<file path="src/rtl/uart_pkg.sv">
// Shared UART definitions: receiver state encoding, oversampling constants
// and the sample-point indices within one bit period.
package uart_pkg;

    localparam int OVERSAMPLE = 16;

    localparam logic [3:0] TICK_SAMPLE0 = 4'd7;
    localparam logic [3:0] TICK_SAMPLE1 = 4'd8;
    localparam logic [3:0] TICK_DECIDE  = 4'd9;
    localparam logic [3:0] TICK_END     = 4'd15;

    typedef enum logic [2:0] {
        WAIT_IDLE,
        IDLE,
        START,
        DATA,
        PARITY,
        STOP
    } rx_state_t;

    function automatic logic majority3(input logic a, input logic b, input logic c);
        return (a & b) | (a & c) | (b & c);
    endfunction

endpackage

</file>
<file path="src/rtl/uart_baud_gen.sv">
// Programmable oversample tick generator: one-cycle tick every baud_div+1
// clocks, re-phased to zero by a synchronous restart.
module uart_baud_gen #(
    parameter int DIV_WIDTH = 16
) (
    input  logic                 clk,
    input  logic                 rst,
    input  logic [DIV_WIDTH-1:0] baud_div,
    input  logic                 restart,
    output logic                 tick
);

    logic [DIV_WIDTH-1:0] cnt_reg;

    // >= rather than == so a divisor lowered on the fly still wraps.
    assign tick = !restart && (cnt_reg >= baud_div);

    always_ff @(posedge clk or posedge rst) begin
        if (rst) begin
            cnt_reg <= '0;
        end else if (restart || (cnt_reg >= baud_div)) begin
            cnt_reg <= '0;
        end else begin
            cnt_reg <= cnt_reg + 1'b1;
        end
    end

endmodule

</file>
<file path="src/rtl/uart_rx_core.sv">
// 16x oversampling UART receiver with majority-vote sampling, parity/framing
// checks and a single-entry valid/ready output register.
module uart_rx_core
    import uart_pkg::*;
#(
    parameter int DATA_BITS  = 8,
    parameter int OVERSAMPLE = 16,
    parameter int DIV_WIDTH  = 16
) (
    input  logic                 clk,
    input  logic                 rst,
    input  logic [DIV_WIDTH-1:0] baud_div,
    input  logic                 parity_en,
    input  logic                 parity_odd,
    input  logic                 rx_sync,
    output logic [DATA_BITS-1:0] rx_data,
    output logic                 rx_valid,
    input  logic                 rx_ready,
    output logic                 frame_err,
    output logic                 parity_err,
    output logic                 overrun_err,
    output logic                 busy
);

    if (OVERSAMPLE != uart_pkg::OVERSAMPLE) begin : g_bad_oversample
        $error("uart_rx_core: OVERSAMPLE must be 16");
    end
    if (DATA_BITS < 5 || DATA_BITS > 9) begin : g_bad_data_bits
        $error("uart_rx_core: DATA_BITS must be 5..9");
    end

    localparam logic [3:0] LAST_BIT = 4'(DATA_BITS - 1);

    rx_state_t            state_reg;
    logic [3:0]           tick_idx_reg;
    logic [3:0]           bit_cnt_reg;
    logic [DATA_BITS-1:0] shift_reg;
    logic                 s0_reg;
    logic                 s1_reg;
    logic                 parity_bad_reg;

    logic tick;
    logic restart;
    logic vote;
    logic out_free;

    assign restart  = (state_reg == IDLE) && !rx_sync;
    assign vote     = majority3(s0_reg, s1_reg, rx_sync);
    assign out_free = !rx_valid || rx_ready;
    assign busy     = (state_reg != IDLE);

    uart_baud_gen #(
        .DIV_WIDTH(DIV_WIDTH)
    ) u_baud_gen (
        .clk     (clk),
        .rst     (rst),
        .baud_div(baud_div),
        .restart (restart),
        .tick    (tick)
    );

    always_ff @(posedge clk or posedge rst) begin
        if (rst) begin
            state_reg      <= WAIT_IDLE;
            tick_idx_reg   <= '0;
            bit_cnt_reg    <= '0;
            shift_reg      <= '0;
            s0_reg         <= 1'b0;
            s1_reg         <= 1'b0;
            parity_bad_reg <= 1'b0;
            rx_data        <= '0;
            rx_valid       <= 1'b0;
            frame_err      <= 1'b0;
            parity_err     <= 1'b0;
            overrun_err    <= 1'b0;
        end else begin
            overrun_err <= 1'b0;
            if (rx_valid && rx_ready) begin
                rx_valid <= 1'b0;
            end

            if (tick) begin
                tick_idx_reg <= tick_idx_reg + 1'b1;
                if (tick_idx_reg == TICK_SAMPLE0) s0_reg <= rx_sync;
                if (tick_idx_reg == TICK_SAMPLE1) s1_reg <= rx_sync;
            end

            case (state_reg)
                WAIT_IDLE: begin
                    if (rx_sync) state_reg <= IDLE;
                end

                IDLE: begin
                    if (!rx_sync) begin
                        state_reg      <= START;
                        tick_idx_reg   <= '0;
                        bit_cnt_reg    <= '0;
                        parity_bad_reg <= 1'b0;
                    end
                end

                START: begin
                    if (tick) begin
                        if (tick_idx_reg == TICK_DECIDE && vote) begin
                            state_reg <= IDLE;
                        end else if (tick_idx_reg == TICK_END) begin
                            state_reg <= DATA;
                        end
                    end
                end

                DATA: begin
                    if (tick) begin
                        if (tick_idx_reg == TICK_DECIDE) begin
                            shift_reg <= {vote, shift_reg[DATA_BITS-1:1]};
                        end
                        if (tick_idx_reg == TICK_END) begin
                            if (bit_cnt_reg == LAST_BIT) begin
                                state_reg <= parity_en ? PARITY : STOP;
                            end else begin
                                bit_cnt_reg <= bit_cnt_reg + 1'b1;
                            end
                        end
                    end
                end

                PARITY: begin
                    if (tick) begin
                        if (tick_idx_reg == TICK_DECIDE) begin
                            parity_bad_reg <= ((^shift_reg) ^ vote) != parity_odd;
                        end
                        if (tick_idx_reg == TICK_END) begin
                            state_reg <= STOP;
                        end
                    end
                end

                STOP: begin
                    // Completing at the mid-bit decision leaves slack for baud mismatch.
                    if (tick && tick_idx_reg == TICK_DECIDE) begin
                        state_reg <= vote ? IDLE : WAIT_IDLE;
                        if (out_free) begin
                            rx_data    <= shift_reg;
                            frame_err  <= !vote;
                            parity_err <= parity_bad_reg;
                            rx_valid   <= 1'b1;
                        end else begin
                            overrun_err <= 1'b1;
                        end
                    end
                end

                default: state_reg <= WAIT_IDLE;
            endcase
        end
    end

endmodule
</file>
<file path="config.mk">
export PLATFORM = asap7
export DESIGN_NAME = uart_rx_core
export DESIGN_NICKNAME = d
export VERILOG_FILES = /design/src/rtl/uart_pkg.sv /design/src/rtl/uart_baud_gen.sv /design/src/rtl/uart_rx_core.sv
export SDC_FILE = /design/constraint.sdc
export NUM_CORES = 1
export LEC_CHECK = 0
export BUFFER_PORTS_ARGS = -buffer_cell BUFx2_ASAP7_75t_R
export CAP_MARGIN = 20
export CORE_ASPECT_RATIO = 0.7
export CORE_UTILIZATION = 40
export CORNER = BC
export CTS_BUF_LIST = BUFx8_ASAP7_75t_R
export DETAILED_ROUTE_END_ITERATION = 8
export PLACE_DENSITY = 0.62
export SETUP_SLACK_MARGIN = 2.0
export SYNTH_ARGS = -nofsm -noshare
export SYNTH_HDL_FRONTEND = slang
export SYNTH_SLANG_ARGS = --single-unit
</file>
<file path="constraint.sdc">
# times in ps, capacitances in fF
create_clock -name clk -period 630 [get_ports clk]
set_input_delay 31.5 -clock clk [delete_from_list [all_inputs] [get_ports clk]]
set_output_delay 31.5 -clock clk [all_outputs]
set_load 0.5 [all_outputs]
</file>
Word level (Yosys, flattened, before mapping)
Cells that the tools add are included.
Operators by class
  shifts and indexed selects: 0
  divide/modulo/power cells: 0
  muxes and demuxes: 34
  bitwise operators: 6
  reduce and logical (&&, ||, !) cells: 22
  multiply operators: 0
  eq/ne operators: 24
  add/sub/neg operators: 3
  magnitude comparators: 1
Operator list (count)
  $mux 3: 11
  $mux 4: 7
  $ne 2x2->1 const B: 11
  $pmux 3 s6: 1
  $add 16x1->16 const B: 1
  $ge 16x16->1: 1
  $mux 16: 1
  $eq 4x4->1 const B: 3
  $mux 1: 12
  $reduce_and 10->1: 1
  $add 4x1->4 const B: 2
  $eq 4x3->1 const B: 2
  $pmux 4 s2: 1
  $reduce_xor 8->1: 1
  $eq 3x2->1 const B: 2
  $eq 3x3->1 const B: 2
  $reduce_and 3->1: 2
  $logic_and 1x1->1: 5
  $reduce_and 5->1: 1
  $logic_not 1->1: 4
  $reduce_and 2->1: 2
  $reduce_and 4->1: 1
  $reduce_bool 2->1: 2
  $and 1x1->1: 3
  other kinds (9): 11
Storage, ports and cells
  input port bits: 22
  word-level logic and storage cells: 103
  output and inout port bits: 13
  memories kept: 0
  latch bits: 0
  flip-flop bits (word level): 50
  memory bits (read-only): 0
  bits in writable memories: 0

Longest topological paths before layout
Gate-level depths: netlist of the first run.
  depth after elaboration: 8
  mapped depth: 11
  depth with buffers taken out: 7

By module
Synthesis of the first run repeated with hierarchy kept, for this count alone.
Second synthesis, totals
  cell total of the unflattened synthesis: 301
  area total of the unflattened synthesis: 44.906 µm²
By module, submodules not included
  uart_rx_core: times used 1, cells each 194, area each 28.358 µm², seq. area each 12.889 µm²
  uart_baud_gen: times used 1, cells each 107, area each 16.548 µm², seq. area each 6.065 µm²

Least setup slack after synthesis of the first run
OpenSTA, ideal clock, no wires.
  kind: reg2reg
  from: reg u_baud_gen.cnt_reg[1]
  to: reg u_baud_gen.cnt_reg[14]
  period minus slack after synthesis: 273.0 ps
  buffers on the path: 0
  arrival time: 258.4 ps
  stages on the path, launching flop included: 8
  required time: 615.5 ps
  library setup time: 14.5 ps
  slack: 357.0 ps
  path through: DFFASRHQNx1 -> OR5x1 -> OR3x2 -> OR3x2 -> OR4x2 -> OR3x2 -> XOR2x2 -> AND2x4
On the way
  word-level cells in the longest chain between the ends: 3
  elaborated cells between the ends (all ways): 4
  classes of those cells: add/sub: 1; order compare: 1; mux: 1; reduce/logical: 1
RTL lines
  from (decl): line uart_baud_gen.sv:13  | logic [DIV_WIDTH-1:0] cnt_reg;
  from (signal assigned): line uart_baud_gen.sv:24  | cnt_reg <= cnt_reg + 1'b1;
  $ge 16x16->1: line uart_baud_gen.sv:21  | end else if (restart || (cnt_reg >= baud_div)) begin
  $logic_or 1x1->1: line uart_baud_gen.sv:21
  $mux 16 (*): line uart_baud_gen.sv:21
Every way passes the cells marked *; elsewhere a longest branch is shown, timed or not.
A chain may end at the register's enable or synchronous reset.

Final worst setup path of the first run
  from: reg u_baud_gen.cnt_reg[7]
  to: reg rx_data[4]
On the way
  word-level cells in the longest chain between the ends: 4
RTL lines
  $ge 16x16->1: line uart_baud_gen.sv:16  | assign tick = !restart && (cnt_reg >= baud_div);
  $logic_and 1x1->1: line uart_baud_gen.sv:16
  $logic_and 1x1->1: line uart_rx_core.sv:140  | if (tick && tick_idx_reg == TICK_DECIDE) begin
  $reduce_and 3->1 (no line)
  to (signal assigned): line uart_rx_core.sv:143  | rx_data <= shift_reg;
  to (decl): line uart_rx_core.sv:16  | output logic [DATA_BITS-1:0] rx_data,
No other way between the ends.

==> out/qor.yml, run 1 <==
worst_setup_path:
  cp-start-kind: "flop"
  arrival_ps: 376
  worst_setup_path_end_kind: "flop"
  worst_r2r_path_depth: 7
  crit_type: "reg -> reg"
  required_ps: 654
  path_max_fanout: 20
cts:
  post_cts_resized: 0
  cts_max_level: 2
  cts.sinks: 50
  cts_root_buffer: "BUFx8"
  cts_tree: "built"
  ctsHoldBuffers: 0
  ctsLongestPathBuffers: 2
  clk_pin_slew_ps: 14
  numCtsBuffers: 5
  post-cts-setup-buffers: 0
  clk_latency_ps: 39
logic_synthesis:
  synth_most_common_cell: "DFFASRHQNx1"
  synth_async_sr_flop_share_pct: 100
  avgSynthCellArea_um2: 0.142
  synth_top_area_share_pct: 42.9
  synthFlopType: "DFFASRHQNx1"
  synth_cell_types: 38
  yosysWarnings: 1
  synth_area_leader_cell: "DFFASRHQNx1"
  synth-seq-cells: 50
  syn_inst: 312
  syn_area_um2: 44.2
  yosys-top-cells-count: "DFFASRHQNx1 (50), INVx1 (39), NAND2x1 (39)"
  synth_area_leaders: "DFFASRHQNx1 (43%), NAND2x1 (7.7%), OA21x2 (6.0%), AND3x1 (5.1%), XNOR2x2 (5.1%)"
  ys_seq_area_share_pct: 42.9
global_route:
  gr-total-overflow: 0
  grt_pass1_wl_um: 1280
  grt_pass1_vias: 2769
  grt_usage_pct: 6.37
  grt_start_max_net_pins: 51
power:
  powerDensity_nw_per_um2: 6880
  power_uw: 351
  irDropWorstVdd_mv: 2.56
  leakage_nw: 29.0
drt:
  vias: 2956
  routed_wl_um: 771
  drc: 0
  drt_iter0_drc: 72
  wl_per_cell_um: 1.69
  drt_first_pass_iters: 4
  via_per_inst: 6.48
  ant_nets: 0
floorplanning:
  start_util_pct: 40.9
  rows: 32
  ios: 35
  core_um2: 108
  die_y_um: 10.8
  dieArea_um2: 157
  die_width_um: 14.6
placed_design:
  dp_cells: 448
  io_buffers: 34
  hpwl_um: 562
  place_ws_ps: 284
  routabilityCongestion: 0.518
sta:
  fin_tns_setup_ps: 0
  rsz0062_at_grt: "false"
  clock.fmax_mhz: 2840
  clock_skew_ps: 3.18
  setup_ws_ps: 278
  min_period_over_period_pct: 55.8
  relSlewSlack_pct: 59.2
  post-route-min-period_ps: 352
  hold_viol: 0
  drv_slew: 0
  setup_viol: 0
  worstMarginPinSlew_ps: 131
final_layout:
  post_route_cells_drive_above_1_share_pct: 33.4
  antennaDiodeCount: 0
  finalNetCount: 413
  fin_cells: 456
  area_growth_pct: 15.3
  final_util_pct: 47.1
  largest_reg_flops: 16
outcome:
  status: "finished clean"
min_path:
  min_path_cells: 3
  hold_path.class: "in -> reg"
job:
  max_cap_violations: 0
## through the flow
step                instance area, µm²  hold slack (ps)
floorplan                         46.4             40.6
global placement                  49.8             47.8
detailed placement                49.8             47.3
CTS                               51.0             14.2
global route                      51.0             14.9
finish                            51.0             14.7
## where the power goes
part | total, mW | internal (mW) | switching, mW
Clock | 0.0866 | 0.0449 | 0.0418
Combinational | 0.129 | 0.0704 | 0.0589
Sequential | 0.135 | 0.108 | 0.0263
Total | 0.351 | 0.224 | 0.127
## final timing paths
path / from / to / slack [ps]
worst max register to register: u_baud_gen.cnt_reg[7] / rx_data[4] / 278
min in group asynchronous: rst / shift_reg[4] / 26
worst min-delay path: rx_ready / overrun_err / 15
worst max-delay path: u_baud_gen.cnt_reg[7] / rx_data[4] / 278
worst min register to register: bit_cnt_reg[3] / bit_cnt_reg[3] / 48
max in group asynchronous: rst / frame_err / 576
## critical path, cell delays in order (launching register included)
cell and delay [ps]:
DFFASRHQNx1 63, XOR2x1 23, AND5x1 30, AO221x1 26
AOI211x1 57, OR4x1 93, NAND2x1 22, OA21x2 18
## per-layer routing
layer / global-route usage [%] / routed length (µm)
M7: 0 / 0
M6: 0 / 0
M5: 1.77 / 24
M4: 1.92 / 62
M3: 11.8 / 355
M2: 15.7 / 329
## cells by family after synthesis
kind of cell	share of synthesized area (%)
and+or+nand+nor	25.8
AOI/OAI and AO/OA	15.8
buffers and inverters	6.17
DFF	42.9
xor gates and xnor gates	8.37
adders and majority gates	0.890
other	0.0989
## cells in the final DEF, fill, tap and decap left out, types with 4 or more instances in the layout
cell type / count
AND3x1: 26
OR3x1: 10
OA21x2: 26
BUFx8: 6
XOR2x2: 8
DFFASRHQNx1: 50
BUFx2: 34
AND2x2: 14
AO221x1: 4
AO21x1: 9
INVx1: 39
NOR2x1: 7
TIEHIx1: 50
XNOR2x2: 14
OAI21x1: 6
NAND2x1: 39
OR2x2: 5
OR4x1: 6
## cell type report
cell class                 count  area [µm²]
multi-input combinational    210        22.5
sequential                    50        19.0
clock inverter                 2       0.146
inverter                      39        1.71
tie                           50        2.19
fill                         605        57.3
tap                           64        1.87
clock buffer                   6        1.05
timing repair buffer          35        2.57
(Power assumes the default switching activity.)
==> inputs of run 2 (changes only) <==
--- a/config.mk
+++ b/config.mk
@@ -12,7 +12,7 @@
 export CORNER = BC
 export CTS_BUF_LIST = BUFx8_ASAP7_75t_R
 export DETAILED_ROUTE_END_ITERATION = 8
-export PLACE_DENSITY = 0.62
+export PLACE_DENSITY = 0.64
 export SETUP_SLACK_MARGIN = 2.0
 export SYNTH_ARGS = -nofsm -noshare
 export SYNTH_HDL_FRONTEND = slang
==> constraint.sdc (replaced) <==
# times in ps, capacitances in fF
create_clock -name clk -period 290 [get_ports clk]
set_input_delay 14.5 -clock clk [delete_from_list [all_inputs] [get_ports clk]]
set_output_delay 14.5 -clock clk [all_outputs]
set_load 0.5 [all_outputs]
==> out/qor.yml, run 2 (synthesis results as in run 1) <==
floorplanning:
  dieArea_um2: 157  # unchanged
  start_util_pct: 40.9  # unchanged
  die_width_um: 14.6  # unchanged
  core_um2: 108  # unchanged
  ios: 35  # unchanged
  die_y_um: 10.8  # unchanged
  rows: 32  # unchanged
worst_setup_path:
  arrival_ps: 305  # -71 ps
  worst_r2r_path_depth: 7  # unchanged
  r2r-start: "u_baud_gen.cnt_reg[3]"
  cp_num_buf_inv: 0  # unchanged
  required_ps: 316  # -338 ps
  cp_common_cell: "OR3x2"
  path_max_fanout: 6  # -70%
  cp_slowest_cell: "DFFASRHQNx1"
  cp_top_family: "simple AND/OR/NAND/NOR gates"
  worstPathCellList: "OR5x1, OR3x2, OR3x2, OR4x2, OR3x2, XOR2x2, AND2x4"
  reg2reg_to: "u_baud_gen.cnt_reg[14]"
  crit_type: "reg -> reg"
  reg2reg_slack_ps: 11  # -267 ps
  worst_setup_path_end_kind: "flop"
  cp-start-kind: "flop"
  startpoint: "u_baud_gen.cnt_reg[3]"
  critPathMaxStageDelay_ps: 55  # -38 ps
drt:
  drt_first_pass_iters: 3  # -1
  wl_m3_um: 333  # -6.2%
  via_per_inst: 6.32  # -2.5%
  drc: 0  # unchanged
  wl_m4_um: 58  # -6.5%
  top_layer: "M5"
  ant_nets: 0  # unchanged
  wl_m2_um: 335  # +1.8%
  vias: 2970  # +0.47%
  drt_iter0_drc: 71  # -1.4%
  wl_per_cell_um: 1.60  # -5.2%
  routed_wl_um: 753  # -2.3%
cts:
  cts_max_level: 2  # unchanged
  clk_pin_slew_ps: 14  # about the same
  post_cts_resized: 0  # unchanged
  cts.sinks: 50  # unchanged
  numCtsBuffers: 5  # unchanged
  cts_tree: "built"
  clk_latency_ps: 39  # about the same
  cts_root_buffer: "BUFx8"
  ctsLongestPathBuffers: 2  # unchanged
min_path:
  holdPathEnd: "state_reg[0]"
  min_path_cells: 4  # +1
  hold_path.class: "in -> reg"
  worstHoldStart: "parity_en"
power:
  irDropWorstVdd_mv: 4.44  # +73%
  power_uw: 767  # +120%
  p_seq_share_pct: 35.1  # -3.3 points
  switchingPower_uw: 277  # +120%
  powerDensity_nw_per_um2: 14700  # +110%
  clkPwrFrac_pct: 22.9  # -1.8 points
  leakage_nw: 30.6  # +5.3%
  p_int_uw: 490  # +120%
  combinationalPowerShare_pct: 42.0  # +5.1 points
  sw_frac_of_total_pct: 36.2  # -0.044 points
sta:
  clock_skew_ps: 3.03  # -0.143 ps
  min_period_over_period_pct: 96.2  # +40 points
  setup_viol: 0  # unchanged
  worstMarginPinSlew_ps: 120  # -10.8 ps
  fin_tns_setup_ps: 0  # unchanged
  relSlewSlack_pct: 62.5  # +3.4 points
  drv_slew: 0  # unchanged
  clock.fmax_mhz: 3590  # +26%
  rsz0062_at_grt: "false"
  hold_viol: 0  # unchanged
  post-route-min-period_ps: 279  # -73.0 ps
global_route:
  grt_pass1_wl_um: 1260  # -1.4%
  grt_pass1_vias: 2775  # +0.22%
  gr-total-overflow: 0  # unchanged
  grt_usage_pct: 6.23  # -0.14 points
  grt_start_max_net_pins: 51  # unchanged
job:
  max_cap_violations: 0  # unchanged
final_layout:
  final_cell_mix: "DFFASRHQNx1 (50), TIEHIx1 (50), INVx1 (39), NAND2x1 (39), BUFx2 (35)"
  fin_cells: 470  # +3.1%
  area_growth_pct: 17.8
  antennaDiodeCount: 0  # unchanged
  post_route_cells_drive_above_1_share_pct: 35.7  # +2.3 points
  fillCellCount: 591  # -2.3%
  final_util_pct: 48.1  # +1.0 points
  finalNetCount: 427  # +3.4%
  largest_reg_flops: 16  # unchanged
placed_design:
  dp_cells: 461  # +2.9%
  hpwl_um: 565  # +0.55%
  io_buffers: 34  # unchanged
  routabilityCongestion: 0.544  # +5.2%
outcome:
  status: "finished clean"
==> run 2: power groups by stage <==
stage / clock network, mW / registers (mW) / logic, mW
2_1_floorplan: 0 / 0.272 / 0.280
3_3_place_gp: 0 / 0.274 / 0.319
3_5_place_dp: 0 / 0.274 / 0.321
4_1_cts: 0.180 / 0.269 / 0.323
5_1_grt: 0.187 / 0.272 / 0.338
6_report: 0.176 / 0.269 / 0.322
==> run 2: worst max path at each step <==
stage / slack (ps) / to / cells past startpoint
6_report: 11 / u_baud_gen.cnt_reg[14] / 7
3_5_place_dp: 14 / u_baud_gen.cnt_reg[14] / 7
3_3_place_gp: 16 / u_baud_gen.cnt_reg[14] / 7
2_1_floorplan: 17 / u_baud_gen.cnt_reg[14] / 7
4_1_cts: 13 / u_baud_gen.cnt_reg[14] / 7
5_1_grt: 6 / rx_data[6] / 9
==> run 2: repair_timing <==
item                      CTS  global route
setup buffers               0             0
hold endpoints to repair    2             0
hold buffers                1             0
==> run 2: tightest hold or removal path: cells and delay by family <==
kind / cells / cell delay (ps)
buf+inv: 1 / 10
simple gates: 1 / 10
compound gates: 2 / 18
==> run 2: area by class of cell <==
type	instances	area, µm²	share of cell area, %
multi-input combinational	210	22.5	43.2
sequential	50	19.0	36.4
timing repair buffer	49	3.78	7.25
tie	50	2.19	4.20
tap	64	1.87	3.58
inverter	39	1.71	3.27
clock buffer	5	0.875	1.68
clock inverter	3	0.233	0.448
==> run 2: routing by layer <==
metal / up-vias / GRT usage (%)
M1: 1180 / -
M2: 1636 / 15.4
M3: 125 / 11.2
M4: 29 / 2.02
M5: 0 / 1.99
M6: 0 / 0
M7: - / 0
==> run 2: metrics by stage <==
step                hold WS, ps  setup slack [ps]  instance area [µm²]
floorplan                  23.6              17.0                 46.4
global placement           37.9              15.7                 50.9
detailed placement         37.9              13.8                 50.9
CTS                        2.51              12.9                 52.1
global route               4.35              6.09                 52.1
finish                     3.78              11.2                 52.1
==> inputs of run 3 (changes only) <==
--- a/config.mk
+++ b/config.mk
@@ -13,6 +13,7 @@
 export CTS_BUF_LIST = BUFx8_ASAP7_75t_R
 export DETAILED_ROUTE_END_ITERATION = 8
 export PLACE_DENSITY = 0.64
+export REMOVE_ABC_BUFFERS = 1
 export SETUP_SLACK_MARGIN = 2.0
 export SYNTH_ARGS = -nofsm -noshare
 export SYNTH_HDL_FRONTEND = slang
==> out/qor.yml, run 3 (synthesis results as in run 1) <==
outcome:
  status: "finished clean"
worst_setup_path:
  required_ps: 315  # about the same
  cp_top_family: "simple AND/OR/NAND/NOR gates"
  r2r-start: "u_baud_gen.cnt_reg[3]"
  path_max_fanout: 6  # unchanged
  cp_common_cell: "OR3x2"
  startpoint: "u_baud_gen.cnt_reg[3]"
  worstPathCellList: "OR5x1, OR3x2, OR3x2, OR4x2, OR3x2, XOR2x2, AND2x4"
  crit_cells: 7  # unchanged
  reg2reg_to: "u_baud_gen.cnt_reg[14]"
  worst_r2r_path_depth: 7  # unchanged
  cp-start-kind: "flop"
  cp_slowest_cell: "DFFASRHQNx1"
  cp_num_buf_inv: 0  # unchanged
  arrival_ps: 305  # about the same
  cp-endpoint: "u_baud_gen.cnt_reg[14]"
  worst_setup_path_end_kind: "flop"
  critPathMaxStageDelay_ps: 54  # about the same
  crit_type: "reg -> reg"
  reg2reg_slack_ps: 9  # -2 ps
cts:
  cts_max_level: 2  # unchanged
  clk_latency_ps: 38  # about the same
  post_cts_resized: 0  # unchanged
  numCtsBuffers: 5  # unchanged
  clk_pin_slew_ps: 15  # about the same
  cts_root_buffer: "BUFx8"
  cts.sinks: 50  # unchanged
  ctsLongestPathBuffers: 2  # unchanged
  post-cts-setup-buffers: 0  # unchanged
  cts_tree: "built"
sta:
  worstMarginPinSlew_ps: 137  # +17.1 ps
  drv_slew: 0  # unchanged
  relSlewSlack_pct: 57.2  # -5.3 points
  post-route-min-period_ps: 281  # +1.72 ps
  clock.fmax_mhz: 3560  # -0.61%
  setup_viol: 0  # unchanged
  min_period_over_period_pct: 96.7  # +0.59 points
  hold_viol: 0  # unchanged
  clock_skew_ps: 2.62  # -0.416 ps
  rsz0062_at_grt: "false"
  setup_ws_ps: 9.45  # -1.72 ps
job:
  max_cap_violations: 0  # unchanged
min_path:
  min_path_cells: 4  # unchanged
  hold_path.class: "in -> reg"
final_layout:
  final_cell_mix: "DFFASRHQNx1 (50), TIEHIx1 (50), INVx1 (39), NAND2x1 (39), BUFx2 (35)"
  post_route_cells_drive_above_1_share_pct: 35.7  # unchanged
  final_util_pct: 48.2  # +0.067 points
  largest_reg_flops: 16  # unchanged
  area_growth_pct: 18.0
  finalNetCount: 427  # unchanged
  antennaDiodeCount: 0  # unchanged
  design_area_um2: 52.2  # +0.14%
placed_design:
  dpl_cell_area_um2: 51.0  # +0.11%
  hpwl_um: 557  # -1.3%
  routabilityCongestion: 0.531  # -2.6%
  io_buffers: 34  # unchanged
  place_ws_ps: 13.8  # -0.0577 ps
floorplanning:
  rows: 32  # unchanged
  ios: 35  # unchanged
  die_y_um: 10.8  # unchanged
  dieArea_um2: 157  # unchanged
  core_um2: 108  # unchanged
  die_width_um: 14.6  # unchanged
  start_util_pct: 40.9  # unchanged
global_route:
  grt_pass1_wl_um: 1270  # +0.63%
  gr-total-overflow: 0  # unchanged
  grt_pass1_vias: 2830  # +2.0%
  grt_start_max_net_pins: 51  # unchanged
  grt_usage_pct: 6.20  # -0.031 points
power:
  irDropWorstVdd_mv: 4.83  # +8.8%
  power_uw: 774  # +0.97%
  leakage_nw: 30.7  # +0.36%
  powerDensity_nw_per_um2: 14800  # +0.83%
drt:
  drc: 0  # unchanged
  drt_first_pass_iters: 3  # unchanged
  ant_nets: 0  # unchanged
  routed_wl_um: 751  # -0.27%
  via_per_inst: 6.53  # +3.3%
  drt_iter0_drc: 83  # +17%
  wl_per_cell_um: 1.60  # -0.27%
  vias: 3067  # +3.3%
run 3: cell types whose count changed in the layout (fill, tap and decap cells not counted):
cell,previous run,this run
INVx2,1,0
BUFx3,14,13
BUFx6f,0,1
INVx3,1,2
run 3: metal layers:
metal / track usage [%] / vias up / routed length (µm)
M6: 0 / 0 / 0
M4: 1.82 / 30 / 57
M7: 0 / - / 0
M1: - / 1179 / -
M3: 11.5 / 147 / 334
M5: 2.01 / 0 / 32
M2: 15.1 / 1711 / 326
run 3: cell type report:
class | count | area [µm²]
Clock buffer | 5 | 0.875
Clock inverter | 3 | 0.248
Fill cell | 539 | 56.1
Inverter | 39 | 1.71
Multi-Input combinational cell | 210 | 22.5
Sequential cell | 50 | 19.0
Tap cell | 64 | 1.87
Tie cell | 50 | 2.19
Timing Repair Buffer | 49 | 3.83
run 3: tightest hold or removal path, stage by stage:
cell	delay, ps
BUFx2	10
OR3x1	11
AO21x1	13
OAI21x1	6
run 3: worst min path at each step:
stage / to / startpoint / slack, ps
floorplan: overrun_err / rx_ready / 24
finish: state_reg[0] / parity_en / 4
global placement: overrun_err / rx_ready / 40
global route: state_reg[0] / parity_en / 4
detailed placement: overrun_err / rx_ready / 40
CTS: state_reg[0] / parity_en / 3
run 3: per-stage QoR:
stage / TNS [ps] / std cells / hold WS (ps)
4_1_cts: 0 / 470 / 3.07
6_report: 0 / 470 / 3.58
3_5_place_dp: 0 / 461 / 40.0
2_1_floorplan: -380 / 349 / 23.6
3_3_place_gp: 0 / 461 / 40.2
5_1_grt: 0 / 470 / 4.08
run 3: timing repair:
action	4_1_cts	5_1_grt
hold buffers	1	0
hold endpoints to repair	2	0
setup endpoints to repair	0	0
run 3: report_power, final:
group / internal [mW] / switching [mW]
Sequential: 0.235 / 0.0337
Combinational: 0.172 / 0.155
Clock: 0.0849 / 0.0942
Total: 0.492 / 0.282
